**src/rtl/spi_pkg.sv**
```systemverilog
// Shared types and mode helpers for the SPI responder.
// Mode encoding is {CPOL,CPHA}, identical to the SPI master.
package spi_pkg;

   typedef logic [1:0] spi_mode_t;

   typedef enum logic {
      IDLE   = 1'b0,
      ACTIVE = 1'b1
   } spi_slave_state_t;

   function automatic logic cpol_of(spi_mode_t m);
      return m[1];
   endfunction

   function automatic logic cpha_of(spi_mode_t m);
      return m[0];
   endfunction

   // Leading edge leaves the idle level: rise when CPOL=0, fall when CPOL=1.
   function automatic logic lead_edge(spi_mode_t m, logic rise, logic fall);
      return m[1] ? fall : rise;
   endfunction

   function automatic logic trail_edge(spi_mode_t m, logic rise, logic fall);
      return m[1] ? rise : fall;
   endfunction

endpackage

```
**src/rtl/spi_sync.sv**
```systemverilog
// Multi-flop synchronizer with single-cycle rise/fall pulses
// derived from the last two synchronized samples.
module spi_sync #(
   parameter int   STAGES = 2,
   parameter logic INIT   = 1'b0
) (
   input  logic clk,
   input  logic rst_n,
   input  logic d,
   output logic rise,
   output logic fall
);

   logic [STAGES-1:0] sr;
   logic              q_d;
   logic              q;

   assign q = sr[STAGES-1];

   always_ff @(posedge clk or negedge rst_n) begin
      if (!rst_n) begin
         sr  <= {STAGES{INIT}};
         q_d <= INIT;
      end else begin
         sr  <= {sr[STAGES-2:0], d};
         q_d <= q;
      end
   end

   assign rise = q & ~q_d;
   assign fall = ~q & q_d;

endmodule

```
**src/rtl/spi_slave.sv**
```systemverilog
// SPI responder: oversampled sclk/ss_n/mosi, MSB-first words on valid/ready.
// Optional rx_overrun port enabled by defining SPI_SLAVE_OVERRUN_EN.
module spi_slave
   import spi_pkg::*;
#(
   parameter spi_mode_t SPI_MODE    = 2'd0,
   parameter int        DATA_WIDTH  = 8,
   parameter int        SYNC_STAGES = 2
) (
   input  logic                  clk,
   input  logic                  rst_n,
   input  logic                  sclk,
   input  logic                  ss_n,
   input  logic                  mosi,
   output logic                  miso,
   input  logic [DATA_WIDTH-1:0] tx_data,
   input  logic                  tx_valid,
   output logic                  tx_ready,
   output logic [DATA_WIDTH-1:0] rx_data,
   output logic                  rx_valid,
   input  logic                  rx_ready,
   output logic                  busy
`ifdef SPI_SLAVE_OVERRUN_EN
   ,
   output logic                  rx_overrun
`endif
);

   localparam int   CW   = $clog2(DATA_WIDTH + 1);
   localparam logic CPHA = cpha_of(SPI_MODE);

   spi_slave_state_t state, state_nx;

   logic sclk_rise, sclk_fall;
   logic ss_rise, ss_fall;
   logic [SYNC_STAGES-1:0] mosi_sr;
   logic mosi_s;

   logic lead, trail;
   logic sample_edge, shift_edge;
   logic active, start, stop;
   logic do_sample, do_shift, word_done, reload;

   logic [DATA_WIDTH-1:0] hold_data;
   logic                  hold_full;
   logic [DATA_WIDTH-1:0] tx_shift;
   logic [DATA_WIDTH-1:0] rx_shift;
   logic [DATA_WIDTH-1:0] rx_next;
   logic [CW-1:0]         bit_cnt;
   logic                  skip;

   spi_sync #(
      .STAGES(SYNC_STAGES),
      .INIT  (cpol_of(SPI_MODE))
   ) u_sclk_sync (
      .clk  (clk),
      .rst_n(rst_n),
      .d    (sclk),
      .rise (sclk_rise),
      .fall (sclk_fall)
   );

   spi_sync #(
      .STAGES(SYNC_STAGES),
      .INIT  (1'b1)
   ) u_ss_sync (
      .clk  (clk),
      .rst_n(rst_n),
      .d    (ss_n),
      .rise (ss_rise),
      .fall (ss_fall)
   );

   always_ff @(posedge clk or negedge rst_n) begin
      if (!rst_n) mosi_sr <= '0;
      else        mosi_sr <= {mosi_sr[SYNC_STAGES-2:0], mosi};
   end

   assign mosi_s = mosi_sr[SYNC_STAGES-1];

   assign lead        = lead_edge(SPI_MODE, sclk_rise, sclk_fall);
   assign trail       = trail_edge(SPI_MODE, sclk_rise, sclk_fall);
   assign sample_edge = CPHA ? trail : lead;
   assign shift_edge  = CPHA ? lead : trail;

   assign active    = (state == ACTIVE);
   assign start     = (state == IDLE) && ss_fall;
   assign stop      = active && ss_rise;
   assign do_sample = active && sample_edge && !ss_rise;
   assign do_shift  = active && shift_edge && !skip;
   assign word_done = do_sample && (bit_cnt == CW'(DATA_WIDTH - 1));
   assign reload    = start || word_done;
   assign rx_next   = {rx_shift[DATA_WIDTH-2:0], mosi_s};

   always_ff @(posedge clk or negedge rst_n) begin
      if (!rst_n) state <= IDLE;
      else        state <= state_nx;
   end

   always_comb begin
      state_nx = state;
      unique case (state)
         IDLE:    if (ss_fall) state_nx = ACTIVE;
         ACTIVE:  if (ss_rise) state_nx = IDLE;
         default: state_nx = IDLE;
      endcase
   end

   always_ff @(posedge clk or negedge rst_n) begin
      if (!rst_n) begin
         hold_data <= '0;
         hold_full <= 1'b0;
         tx_shift  <= '0;
         rx_shift  <= '0;
         rx_data   <= '0;
         rx_valid  <= 1'b0;
         bit_cnt   <= '0;
         skip      <= 1'b0;
      end else begin
         // A reload drains the holding reg before a new word can enter it.
         if (reload && hold_full) begin
            hold_full <= 1'b0;
         end else if (tx_valid && !hold_full) begin
            hold_full <= 1'b1;
            hold_data <= tx_data;
         end

         if (reload) begin
            tx_shift <= hold_full ? hold_data : '0;
         end else if (do_shift) begin
            tx_shift <= {tx_shift[DATA_WIDTH-2:0], 1'b0};
         end

         // The first shift edge after a fresh load must keep the MSB on the line.
         if (start) begin
            skip <= CPHA;
         end else if (word_done) begin
            skip <= 1'b1;
         end else if (active && shift_edge) begin
            skip <= 1'b0;
         end

         if (start || stop) begin
            bit_cnt <= '0;
         end else if (do_sample) begin
            bit_cnt <= word_done ? '0 : bit_cnt + 1'b1;
         end

         if (do_sample) rx_shift <= rx_next;

         if (word_done) begin
            rx_data  <= rx_next;
            rx_valid <= 1'b1;
         end else if (rx_valid && rx_ready) begin
            rx_valid <= 1'b0;
         end
      end
   end

`ifdef SPI_SLAVE_OVERRUN_EN
   always_ff @(posedge clk or negedge rst_n) begin
      if (!rst_n) rx_overrun <= 1'b0;
      else        rx_overrun <= word_done && rx_valid && !rx_ready;
   end
`endif

   assign miso     = active ? tx_shift[DATA_WIDTH-1] : 1'b0;
   assign tx_ready = !hold_full;
   assign busy     = active;

endmodule

```
**config.mk**
```make
export PLATFORM = ihp-sg13g2
export DESIGN_NAME = spi_slave
export DESIGN_NICKNAME = d
export VERILOG_FILES = /design/src/rtl/spi_pkg.sv /design/src/rtl/spi_sync.sv /design/src/rtl/spi_slave.sv
export SDC_FILE = /design/constraint.sdc
export NUM_CORES = 1
export LEC_CHECK = 0
export BUFFER_PORTS_ARGS = -buffer_cell sg13g2_buf_2
export CAP_MARGIN = 20
export CORE_UTILIZATION = 60
export CTS_CLUSTER_DIAMETER = 80
export DETAILED_ROUTE_END_ITERATION = 12
export GPL_TIMING_DRIVEN = 0
export MAX_ROUTING_LAYER = Metal4
export PLACE_DENSITY_LB_ADDON = 0.25
export REMOVE_ABC_BUFFERS = 1
export SYNTH_ARGS = -nofsm -noshare
export SYNTH_HDL_FRONTEND = slang
export SYNTH_SLANG_ARGS = --single-unit
```
**constraint.sdc**
```tcl
create_clock -name clk -period 2.7 [get_ports clk]
set_clock_uncertainty 0.15 [all_clocks]
set_input_delay 0.405 -clock clk [delete_from_list [all_inputs] [get_ports clk]]
set_output_delay 0.405 -clock clk [all_outputs]
set_load 0.02 [all_outputs]
```
== Word-level counts from Yosys, hierarchy flattened ==
Index checks and enable logic that the tools add are counted.

* Output and inout port bits: 12
* Word-level logic and storage cells: 64
* Register bits after elaboration: 47

* Bitwise gates (word level): 10
* Eq/ne operators: 1
* Reductions and logical operators: 21
* Muxes and demuxes: 17
* Add/subtract/negate cells: 1

{| class="wikitable"
|+ Operator list
! cell !! count
|-
| $mux 8 || 3
|-
| $mux 4 || 3
|-
| $logic_and 1x1->1 || 10
|-
| $mux 1 || 10
|-
| $reduce_bool 2->1 || 4
|-
| $not 1->1 || 6
|-
| $add 4x1->4 const B || 1
|-
| $and 1x1->1 || 4
|-
| $eq 4x3->1 const B || 1
|-
| $logic_not 1->1 || 3
|-
| $reduce_bool 3->1 || 1
|-
| $logic_or 1x1->1 || 2
|-
| $pmux 1 s2 || 1
|-
| $reduce_and 2->1 || 1
|}

== Depth between registers and ports, before layout ==
Gate-level depths: netlist (run 1).

* Depth after elaboration: 9
* Mapped depth: 5
* Mapped depth without buffers: 4

== Modules after synthesis ==
From an unflattened synthesis (run 1), not the netlist that was laid out.

* Cell total of the unflattened synthesis: 143
* Area, all modules: 3510.8 µm²

{| class="wikitable"
|+ Modules (own cells, without submodules)
! module !! instances !! area an instance (µm²) !! cells each
|-
| spi_slave || 1 || 3175.2 || 132
|-
| spi_sync (u_ss_sync) || 1 || 170.6 || 6
|-
| spi_sync (u_sclk_sync) || 1 || 165.1 || 5
|}

== Least setup slack after synthesis (run 1) ==
OpenSTA, ideal clock, no wires.

* Path type: register -> register
* From: reg state (netlist: busy)
* To: reg rx_data[0]
* Cell stages (with the launch flop): 5
* Required time: 2428 ps
* Library setup time: 122 ps
* Slack: 1494 ps
* Path buffers: 1
* Data arrival time: 934 ps
* Cell sequence: dfrbpq_1 > nand3_1 > nor4_2 > buf_2 > mux2_1

* Word-level cells in the longest chain between the ends: 3

{| class="wikitable"
|+ RTL lines
! item !! RTL line !! source
|-
| start, declared || spi_slave.sv:32 || <nowiki>spi_slave_state_t state, state_nx;</nowiki>
|-
| start signal, assigned || spi_slave.sv:97 || <nowiki>else state <= state_nx;</nowiki>
|-
| $logic_and 1x1->1 (2 in series) || spi_slave.sv:89 || <nowiki>assign do_sample = active && sample_edge && !ss_rise;</nowiki>
|-
| $logic_and 1x1->1 || spi_slave.sv:91 || <nowiki>assign word_done = do_sample && (bit_cnt == CW'(DATA_WIDTH - 1));</nowiki>
|-
| end signal, assigned || spi_slave.sv:152 || <nowiki>rx_data <= rx_next;</nowiki>
|-
| end, declared || spi_slave.sv:19 || <nowiki>output logic [DATA_WIDTH-1:0] rx_data,</nowiki>
|}

No other way between the ends.
A chain may end at the register's enable or synchronous reset.

== Worst setup path in the final report (run 1) ==
* From: reg state (netlist: busy)
* To: reg tx_shift[4]

* Word-level cells in the longest chain between the ends: 5
* Elaborated cells between the ends (all ways): 10
* Classes of those cells: mux: 1; bitwise: 1; reduce/logical: 8

{| class="wikitable"
|+ RTL lines
! item !! RTL line !! source
|-
| $logic_and 1x1->1 (2 in series) || spi_slave.sv:89 ||
|-
| $logic_and 1x1->1 || spi_slave.sv:91 ||
|-
| $logic_or 1x1->1 || spi_slave.sv:92 || <nowiki>assign reload = start || word_done;</nowiki>
|-
| $mux 8 or $reduce_bool 2->1 (tied branches) || n/a ||
|-
| end signal, assigned || spi_slave.sv:129 || <nowiki>tx_shift <= hold_full ? hold_data : '0;</nowiki>
|-
| end signal, assigned || spi_slave.sv:131 || <nowiki>tx_shift <= {tx_shift[DATA_WIDTH-2:0], 1'b0};</nowiki>
|-
| end, declared || spi_slave.sv:46 || <nowiki>logic [DATA_WIDTH-1:0] tx_shift;</nowiki>
|}

Several ways; a longest one is shown, not always the timed one.

==> results.toml, run 1 <==
[global_route]
grt_pass1_vias = 1159
grt_pass1_wl_mm = 7.34
grt_max_degree = 9
grt_remaining_overflow = 0
gr-usage-all-layers_pct = 7.80
antenna_found_initial = 0

[clock_network]
path_clk_slew_ns = 0.04
htreeDepth = 3
postCtsHoldBufs = 0
root_buffer = "buf_4"
post_cts_resized = 0
clock-sinks = 47
clockBufferDepth = 2
postCtsSetupRepairBufs = 0
tritoncts = "built"
cts_made_buffers = 9
insertion_delay_ns = 0.22

[sta]
slew_headroom_pct = 82.8
period_needed_ns = 1.76
finalHoldViolCount = 0
tightestPinTransition_ns = 0.431
setup_viol = 0
max_freq_ghz = 0.569
rsz0062_at_grt = "false"
drv_slew = 0
post-route-worst-setup-slack_ns = 0.943
fin_crit_sh_pct = 65.1
drv_fanout = 0
fin_setup_tns_ns = 0

[routing]
route.metal4.wl_um = 55
drt-metal2-wl_mm = 2.52
ant_nets = 0
drtPass1Iterations = 4
routed_wl_mm = 4.44
drc_errors = 0
wl_per_cell_um = 24.8
route.vias.total = 1065
wl_metal3_mm = 1.87
viasPerCell = 5.95
drt-initial-drc-count = 39

[placement]
dp_hpwl_mm = 3.43
place_area_um2 = 3760
gp_congestion = 0.596
io_buffers = 26
pre_cts_slack_ns = 0.934
placedCellCount = 169

[synth]
yosysWarnings = 1
ys_seq_elements = 47
ys_seq_area_share_pct = 66.5
synth_top_cells_by_area = "dfrbpq_1, mux2_1, and2_1, nand2b_1, nand3b_1"
syn_area_per_cell_um2 = 25.8
synth_top_area_share_pct = 66.5
syn_inst = 134
synth_area_um2 = 3460
yosysTopAreaCell = "dfrbpq_1"
post_synth_num_cell_types = 21

[setup_path]
crit_buf_inv = 3
path_max_fanout = 8
path_cells = "buf_1, nand3_1, nor4_2, buf_1, nor2_2, buf_1, mux2_1"
cpMostUsedCell = "buf_1"
cp-end-kind = "register"
critPathTopFamily = "buffers and inverters"
cp.arrival_ns = 1.71
worstPathRequired_ns = 2.66
cp-start-kind = "register"
path_class = "reg -> reg"
cp-startpoint = "busy"
regToRegStartpoint = "busy"
cp_slowest_cell = "nor4_2"
cp_slowest_stage_delay_ns = 0.27

[power_and_ir_drop]
total_power_mw = 1.74
powerDensity_nw_per_um2 = 447
irDropWorstVdd_v = 0.00291
p_leak_nw = 121

[hold_path]
min_from = "u_sclk_sync.sr[0]"
hp-class = "reg -> reg"

[floorplanning]
nWellTaps = 0
dieHeight_um = 111
start_util_pct = 63.9
die_width_um = 111
pin_count = 27
die_area_um2 = 12300
row_count = 19
coreArea_um2 = 5410

[cells_and_area]
final_cell_count_no_fill = 179
final_common_cell = "dfrbpq_1"
drive_above_1_share_pct = 21.2
fin_area_um2 = 3900
fillCellCount = 227
antenna_cells = 0
final_cell_mix = "dfrbpq_1, mux2_1, buf_2"
fin_nets = 195
area_delta_synth_final_pct = 12.6

[outcome]
status = "finished, final reports clean"

[flow_run]
cap_violations = 0
-- cells in the mapped netlist --
master	n
a21o_1	1
a21oi_1	1
and2_1	9
buf_1	3
buf_2	1
dfrbpq_1	47
inv_1	3
mux2_1	38
nand2_1	1
nand2b_1	8
nand3_1	2
nand3b_1	3
nand4_1	1
nor2_1	4
nor2_2	2
nor2b_1	4
nor3_1	1
nor4_2	1
o21ai_1	1
xnor2_1	1
xor2_1	2
-- kinds of logic (layout without fill, tap and decap cells) --
kind of cell    count (synthesis)  after routing  synth area share (%)
flops                          47             47                  66.5
mux                            38             38                  19.9
simple gates                   36             36                  10.0
buf+inv                         7             52                  1.36
compound gates                  3              3                 0.891
xor+xnor                        3              3                  1.26
-- power breakdown --
part           internal (mW)  total [mW]  switching, mW
logic                  0.160       0.247         0.0872
registers               1.17        1.24         0.0623
clock network          0.123       0.258          0.135
-- worst reg2reg max path: cells and delay by family (launching register included) --
kind                   cells  stage delay [ns]
muxes                      1             0.17
and+or+nand+nor            3             0.53
buffers and inverters      3             0.61
DFF                        1             0.19
-- path summary, 6_finish.rpt --
check | end | slack [ns] | depth (start not counted)
worst max-delay path | tx_shift[4] | 0.94 | 7
worst min-delay path | u_sclk_sync.sr[1] | 0.05 | 0
worst max register to register | tx_shift[4] | 0.94 | 7
worst min register to register | u_sclk_sync.sr[1] | 0.05 | 0
max in group asynchronous | rx_data[1] | 1.74 | 3
min in group asynchronous | hold_data[7] | 0.36 | 2
-- layout make-up --
class                      instances  area, um2  area share [%]
sequential                        47       2300            59.1
timing repair buffer              39        330            8.48
clock inverter                     1       5.44           0.140
clock buffer                       9        131            3.35
inverter                           3       16.3           0.419
multi-input combinational         80       1110            28.5
-- per-stage QoR --
step	util [%]	hold WS (ns)
after floorplan	-	0.0336
after global placement	67.7	0.0342
after detailed placement	69.5	0.0381
after CTS	72.0	0.0494
after global routing	72.0	0.0543
final	72.0	0.0478
-- per-layer routing --
layer,track usage (%),share of wire [%]
Metal5,-,0
Metal4,0,1.2
Metal3,8.04,42
Metal2,15.3,57
-- state kept, by name (all words and copies together) (netlist names) --
| name | flops |
|---|---|
| rx_valid | 1 |
| u_sclk_sync.q_d | 1 |
| u_ss_sync.q_d | 1 |
| rx_shift | 7 |
| u_ss_sync.sr | 2 |
| hold_data | 8 |
| tx_shift | 8 |
| bit_cnt | 4 |
| busy | 1 |
| skip | 1 |
| mosi_sr | 2 |
| hold_full | 1 |
| u_sclk_sync.sr | 2 |
| rx_data | 8 |
No activity file was read; power rests on OpenSTA's default activity.
==> inputs of run 2 (changes only) <==
--- a/config.mk
+++ b/config.mk
@@ -5,9 +5,10 @@
 export SDC_FILE = /design/constraint.sdc
 export NUM_CORES = 1
 export LEC_CHECK = 0
+export ABC_AREA = 1
 export BUFFER_PORTS_ARGS = -buffer_cell sg13g2_buf_2
 export CAP_MARGIN = 20
-export CORE_UTILIZATION = 60
+export CORE_UTILIZATION = 50
 export CTS_CLUSTER_DIAMETER = 80
 export DETAILED_ROUTE_END_ITERATION = 12
 export GPL_TIMING_DRIVEN = 0
==> constraint.sdc (replaced) <==
create_clock -name clk -period 1.5 [get_ports clk]
set_clock_uncertainty 0.15 [all_clocks]
set_input_delay 0.225 -clock clk [delete_from_list [all_inputs] [get_ports clk]]
set_output_delay 0.225 -clock clk [all_outputs]
set_load 0.02 [all_outputs]
==> run 2 against run 1 <==
Net effect:
- fmax grew 27%
- power rose by 66%
- non-clock buffer count grew 8
- clock power is 82% higher
- worst hold slack worse by 0.0099 ns
- sequential share of layout area shrank 0.25 points
- design area grew 0.51%
- via count up 19%
- largest power group unchanged
==> results.toml, run 2 <==
[setup_path]
path_cells = "inv_2, nand2_1, nand2_2, nor2b_2, buf_2, nand2_2, buf_4, nand2_2, buf_2, nand3_1, a21oi_1"
path_max_fanout = 8
critPathTopFamily = "simple AND/OR/NAND/NOR gates"
path_class = "reg -> reg"
worstPathRequired_ns = 1.45
cp-end-kind = "register"
rrSetupSlack_ns = 0.12
cpMostUsedCell = "nand2_2"
cp-startpoint = "u_ss_sync.sr[1]"
cp.arrival_ns = 1.33
crit_buf_inv = 4
cp_slowest_cell = "dfrbpq_1"
ff2ff_path_depth = 11
cp_slowest_stage_delay_ns = 0.19
regToRegStartpoint = "u_ss_sync.sr[1]"
cp-start-kind = "register"
r2r_end = "tx_shift[3]"

[synth]
synthMuxAreaShare_pct = 5.33
synth_area_um2 = 3410
yosysTopAreaCell = "dfrbpq_1"
synthSimpleGateAreaFrac_pct = 12.6
syn_inst = 167
syn_area_per_cell_um2 = 20.4
synth_flop_cell = "dfrbpq_1"
synth_top_cells_by_area = "dfrbpq_1, o21ai_1, mux2_1, nand2_1, nor2_1"
synth_comb_area_leader = "simple AND/OR/NAND/NOR gates"
synth_xor_area_share_pct = 0
yosysMostFrequentCell = "dfrbpq_1"
ys_seq_elements = 47
post_synth_num_cell_types = 21
synth_common_cells = "dfrbpq_1, o21ai_1, nand2_1, inv_1, nor2_1"
synth_top_area_share_pct = 67.6
yosysWarnings = 1
ys_seq_area_share_pct = 67.6
synth-compound-area-share_pct = 9.75

[routing]
drtPass1Iterations = 4
drt-initial-drc-count = 84
wl_metal3_mm = 2.08
route.vias.total = 1264
routed_wl_mm = 4.86
route.metal4.wl_um = 160
drt-metal2-wl_mm = 2.62
ant_nets = 0
drc_errors = 0
viasPerCell = 5.80
wl_per_cell_um = 22.3

[floorplanning]
die_width_um = 118
start_util_pct = 52.3
dieHeight_um = 118
row_count = 21
die_area_um2 = 13800
coreArea_um2 = 6520
pin_count = 27
nWellTaps = 0

[global_route]
grt_max_degree = 9
grt_pass1_vias = 1413
gr-usage-all-layers_pct = 7.48
grt_pass1_wl_mm = 8.22
grt_remaining_overflow = 0
antenna_found_initial = 0

[sta]
drv_fanout = 0
finalHoldViolCount = 0
fin_crit_sh_pct = 92.1
period_needed_ns = 1.38
max_freq_ghz = 0.724
rsz0062_at_grt = "false"
slew_headroom_pct = 90.4
setup_viol = 0
tightestPinTransition_ns = 0.240
drv_slew = 0
hold_slack_ns = 0.0379

[clock_network]
cts_made_buffers = 9
htreeDepth = 3
insertion_delay_ns = 0.23
root_buffer = "buf_4"
clockBufferDepth = 2
tritoncts = "built"
postCtsSetupRepairBufs = 0
path_clk_slew_ns = 0.05
clock-sinks = 47

[power_and_ir_drop]
p_leak_nw = 182
powerDensity_nw_per_um2 = 737
irDropWorstVdd_v = 0.00504
total_power_mw = 2.89

[hold_path]
hold_depth = 2
hp-class = "in -> reg"
min_from = "tx_data[6]"
hold_end = "hold_data[6]"

[placement]
dp_hpwl_mm = 3.74
io_buffers = 26
gp_congestion = 0.607

[cells_and_area]
fillCellCount = 342
area_delta_synth_final_pct = 15.0
reg_top3 = "hold_data x8, rx_data x8, tx_shift x8"
fin_nets = 234
drive_above_1_share_pct = 22.0
final_common_cell = "dfrbpq_1"
antenna_cells = 0
final_cell_mix = "dfrbpq_1, buf_2, o21ai_1"

[flow_run]
cap_violations = 0

[outcome]
status = "finished, final reports clean"
-- run 2: changes by cell type in the layout (fill, tap and decap cells not counted), sizes merged, moves of 8 or more --
cell / before / now
inv: 4 / 18
and2: 9 / 1
nand2: 1 / 22
o21ai: 1 / 26
a21oi: 1 / 10
mux2: 38 / 10
-- run 2: how the worst max path moves through the flow --
stage / endpoint / slack, ns / cells past startpoint
after floorplan: tx_shift[1] / 0.09 / 6
after global placement: tx_shift[7] / -0.11 / 6
after detailed placement: tx_shift[3] / -0.08 / 9
after CTS: tx_shift[3] / 0.004 / 9
after global routing: tx_shift[3] / 0.01 / 11
final: tx_shift[3] / 0.12 / 11
-- run 2: layer usage --
layer	share of wire [%]	track usage, %
Metal4	3.3	0.413
Metal2	54	13.9
Metal3	43	7.97
Metal5	0	-
-- run 2: what timing repair did --
| action | 4_1_cts | 5_1_grt |
|---|---|---|
| pin swaps | 0 | 0 |
| hold buffers | 4 | 0 |
| resized for setup | 2 | 3 |
| endpoints found under the hold margin | 4 | 0 |
| setup endpoints to repair | 7 | 7 |
-- run 2: cells by family (layout without fill, tap and decap cells) --
kind of cell,Yosys count,after routing
and+or+nand+nor,51,51
AOI/OAI and AO/OA,36,36
buffers and inverters,23,74
DFF,47,47
muxes,10,10
-- run 2: power by group --
| group | internal (mW) | switching [mW] |
|---|---|---|
| sequential | 2.02 | 0.0838 |
| combinational | 0.156 | 0.158 |
| clock | 0.222 | 0.248 |
-- run 2: cell type report --
type | instances | area (um2) | area share (%)
Clock buffer | 9 | 131 | 3.34
Clock inverter | 1 | 5.44 | 0.139
Inverter | 17 | 96.2 | 2.46
Multi-Input combinational cell | 97 | 943 | 24.1
Sequential cell | 47 | 2300 | 58.9
Timing Repair Buffer | 47 | 435 | 11.1
-- run 2: per-stage QoR --
| stage | utilization, % | cell area, um2 | cells | worst slack (ns) | TNS, ns |
|---|---|---|---|---|---|
| after global routing | 60.1 | 3920 | 218 | 0.0105 | 0 |
| final | 60.1 | 3920 | 218 | 0.118 | 0 |
| after floorplan | - | 3340 | 161 | 0.0943 | 0 |
| after detailed placement | 56.8 | 3700 | 204 | -0.0826 | -0.386 |
| after CTS | 60.0 | 3910 | 218 | 0.00450 | 0 |
| after global placement | 54.9 | 3580 | 187 | -0.110 | -0.826 |
==> inputs of run 3 (changes only) <==
--- a/config.mk
+++ b/config.mk
@@ -11,10 +11,12 @@
 export CORE_UTILIZATION = 50
 export CTS_CLUSTER_DIAMETER = 80
 export DETAILED_ROUTE_END_ITERATION = 12
+export GPL_ROUTABILITY_DRIVEN = 0
 export GPL_TIMING_DRIVEN = 0
 export MAX_ROUTING_LAYER = Metal4
 export PLACE_DENSITY_LB_ADDON = 0.25
 export REMOVE_ABC_BUFFERS = 1
+export SETUP_SLACK_MARGIN = 0.3
 export SYNTH_ARGS = -nofsm -noshare
 export SYNTH_HDL_FRONTEND = slang
 export SYNTH_SLANG_ARGS = --single-unit
==> run 3 against run 2 <==
Net effect:
- power up 1.1%
- via count up 5.9%
- design area up 6.8%
- sequential cell count unchanged
- first-iteration DRC count up 8.3%
- die area unchanged
- global-route usage up 0.50 points
- sequential power about the same
- clock power up 0.9%
- register-to-register slack better by 0.15 ns
==> results.toml, run 3 (synthesis gave the netlist of run 2 again) <==
[clock_network]
path_clk_slew_ns = 0.04
tritoncts = "built"
root_buffer = "buf_4"
htreeDepth = 3
cts_made_buffers = 9
clock-sinks = 47
clockBufferDepth = 2
insertion_delay_ns = 0.22

[sta]
setup_viol = 0
finalHoldViolCount = 0
drv_slew = 0
fin_setup_tns_ns = 0
fin_crit_sh_pct = 81.8
tightestPinTransition_ns = 0.243
period_needed_ns = 1.23
hold_slack_ns = 0.0395
slew_headroom_pct = 90.3
drv_fanout = 0
rsz0062_at_grt = "true"
max_freq_ghz = 0.815

[flow_run]
cap_violations = 0

[floorplanning]
die_width_um = 118
dieHeight_um = 118
pin_count = 27
start_util_pct = 52.3
nWellTaps = 0
row_count = 21
die_area_um2 = 13800
coreArea_um2 = 6520

[routing]
routed_wl_mm = 5.21
drc_errors = 0
wl_per_cell_um = 22.0
drt-initial-drc-count = 91
ant_nets = 0
drtPass1Iterations = 4
viasPerCell = 5.65
route.vias.total = 1338

[placement]
io_buffers = 26
dp_hpwl_mm = 3.74

[setup_path]
cp.arrival_ns = 1.18
rrSetupSlack_ns = 0.27
path_cells = "inv_2, nor2_2, nor2b_2, buf_8, nand2_2, buf_8, nand2_2, buf_8, nand3_1, a21oi_1"
cpMostUsedCell = "buf_8"
worstPathRequired_ns = 1.45
path_class = "reg -> reg"
cp_slowest_cell = "dfrbpq_1"
cp_slowest_stage_delay_ns = 0.19
cp-end-kind = "register"
cp-start-kind = "register"
path_max_fanout = 8

[cells_and_area]
antenna_cells = 0
final_cell_mix = "dfrbpq_1, buf_2, o21ai_1"
final_common_cell = "dfrbpq_1"
fillCellCount = 320
fin_nets = 253
area_delta_synth_final_pct = 22.7
drive_above_1_share_pct = 25.7
reg_top3 = "hold_data x8, rx_data x8, tx_shift x8"

[global_route]
grt_max_degree = 9
grt_pass1_vias = 1464
grt_pass1_wl_mm = 8.72
antenna_found_initial = 0
gr-usage-all-layers_pct = 7.97
grt_remaining_overflow = 0

[hold_path]
hp-class = "in -> reg"

[power_and_ir_drop]
p_leak_nw = 173
irDropWorstVdd_v = 0.00709
total_power_mw = 2.92
powerDensity_nw_per_um2 = 698

[outcome]
status = "finished, final reports clean"
[run 3: cell count changes in the layout (fill, tap and decap cells not counted), sizes merged]
cell | before | now
buf | 52 | 71
[run 3: per-stage QoR]
step | worst slack (ns) | utilization, % | area (um2) | instances
floorplan | 0.0943 | - | 3340 | 161
global placement | -0.110 | 54.9 | 3580 | 187
detailed placement | -0.0826 | 56.8 | 3700 | 204
CTS | 0.301 | 62.7 | 4080 | 233
global route | 0.188 | 64.2 | 4180 | 237
finish | 0.272 | 64.2 | 4180 | 237
[run 3: worst max-delay path, delay by kind of cell, from the launching register on]
family	cells	cell delay, ns
AOI/OAI and AO/OA	1	0.09
buffers and inverters	4	0.31
and+or+nand+nor	5	0.38
DFF	1	0.19
[run 3: layer usage]
| metal | up-vias | wire length (um) | track usage [%] |
|---|---|---|---|
| Metal5 | - | 0 | - |
| Metal4 | 0 | 158 | 0.413 |
| Metal3 | 36 | 2170 | 8.00 |
| Metal2 | 572 | 2890 | 15.5 |
| Metal1 | 730 | - | - |
[run 3: cell type report]
cell class	count	area (um2)	area share (%)
multi-input combinational	97	962	23.0
sequential	47	2300	55.1
clock inverter	1	5.44	0.130
timing repair buffer	66	682	16.3
inverter	17	96.2	2.30
clock buffer	9	131	3.13
[run 3: report_power, final]
part           switching [mW]  internal (mW)
Sequential             0.0869           2.02
Clock                   0.252          0.222
Combinational           0.163          0.176
[run 3: final timing paths]
path                                    from         endpoint  depth (start not counted)
setup / recovery           u_sclk_sync.sr[1]      tx_shift[3]                         10
hold / removal                    tx_data[6]     hold_data[6]                          2
setup reg to reg           u_sclk_sync.sr[1]      tx_shift[3]                         10
hold reg to reg              u_ss_sync.sr[0]  u_ss_sync.sr[1]                          0
max in group asynchronous              rst_n       bit_cnt[1]                          3
min in group asynchronous              rst_n      rx_shift[6]                          2
[run 3: what timing repair did]
item / 4_1_cts / 5_1_grt
setup endpoints to repair: 19 / 34
endpoints found under the hold margin: 4 / 0
pin swaps: 1 / 3
setup buffers: 15 / 4
gates resized for setup: 14 / 12
hold buffers: 4 / 0
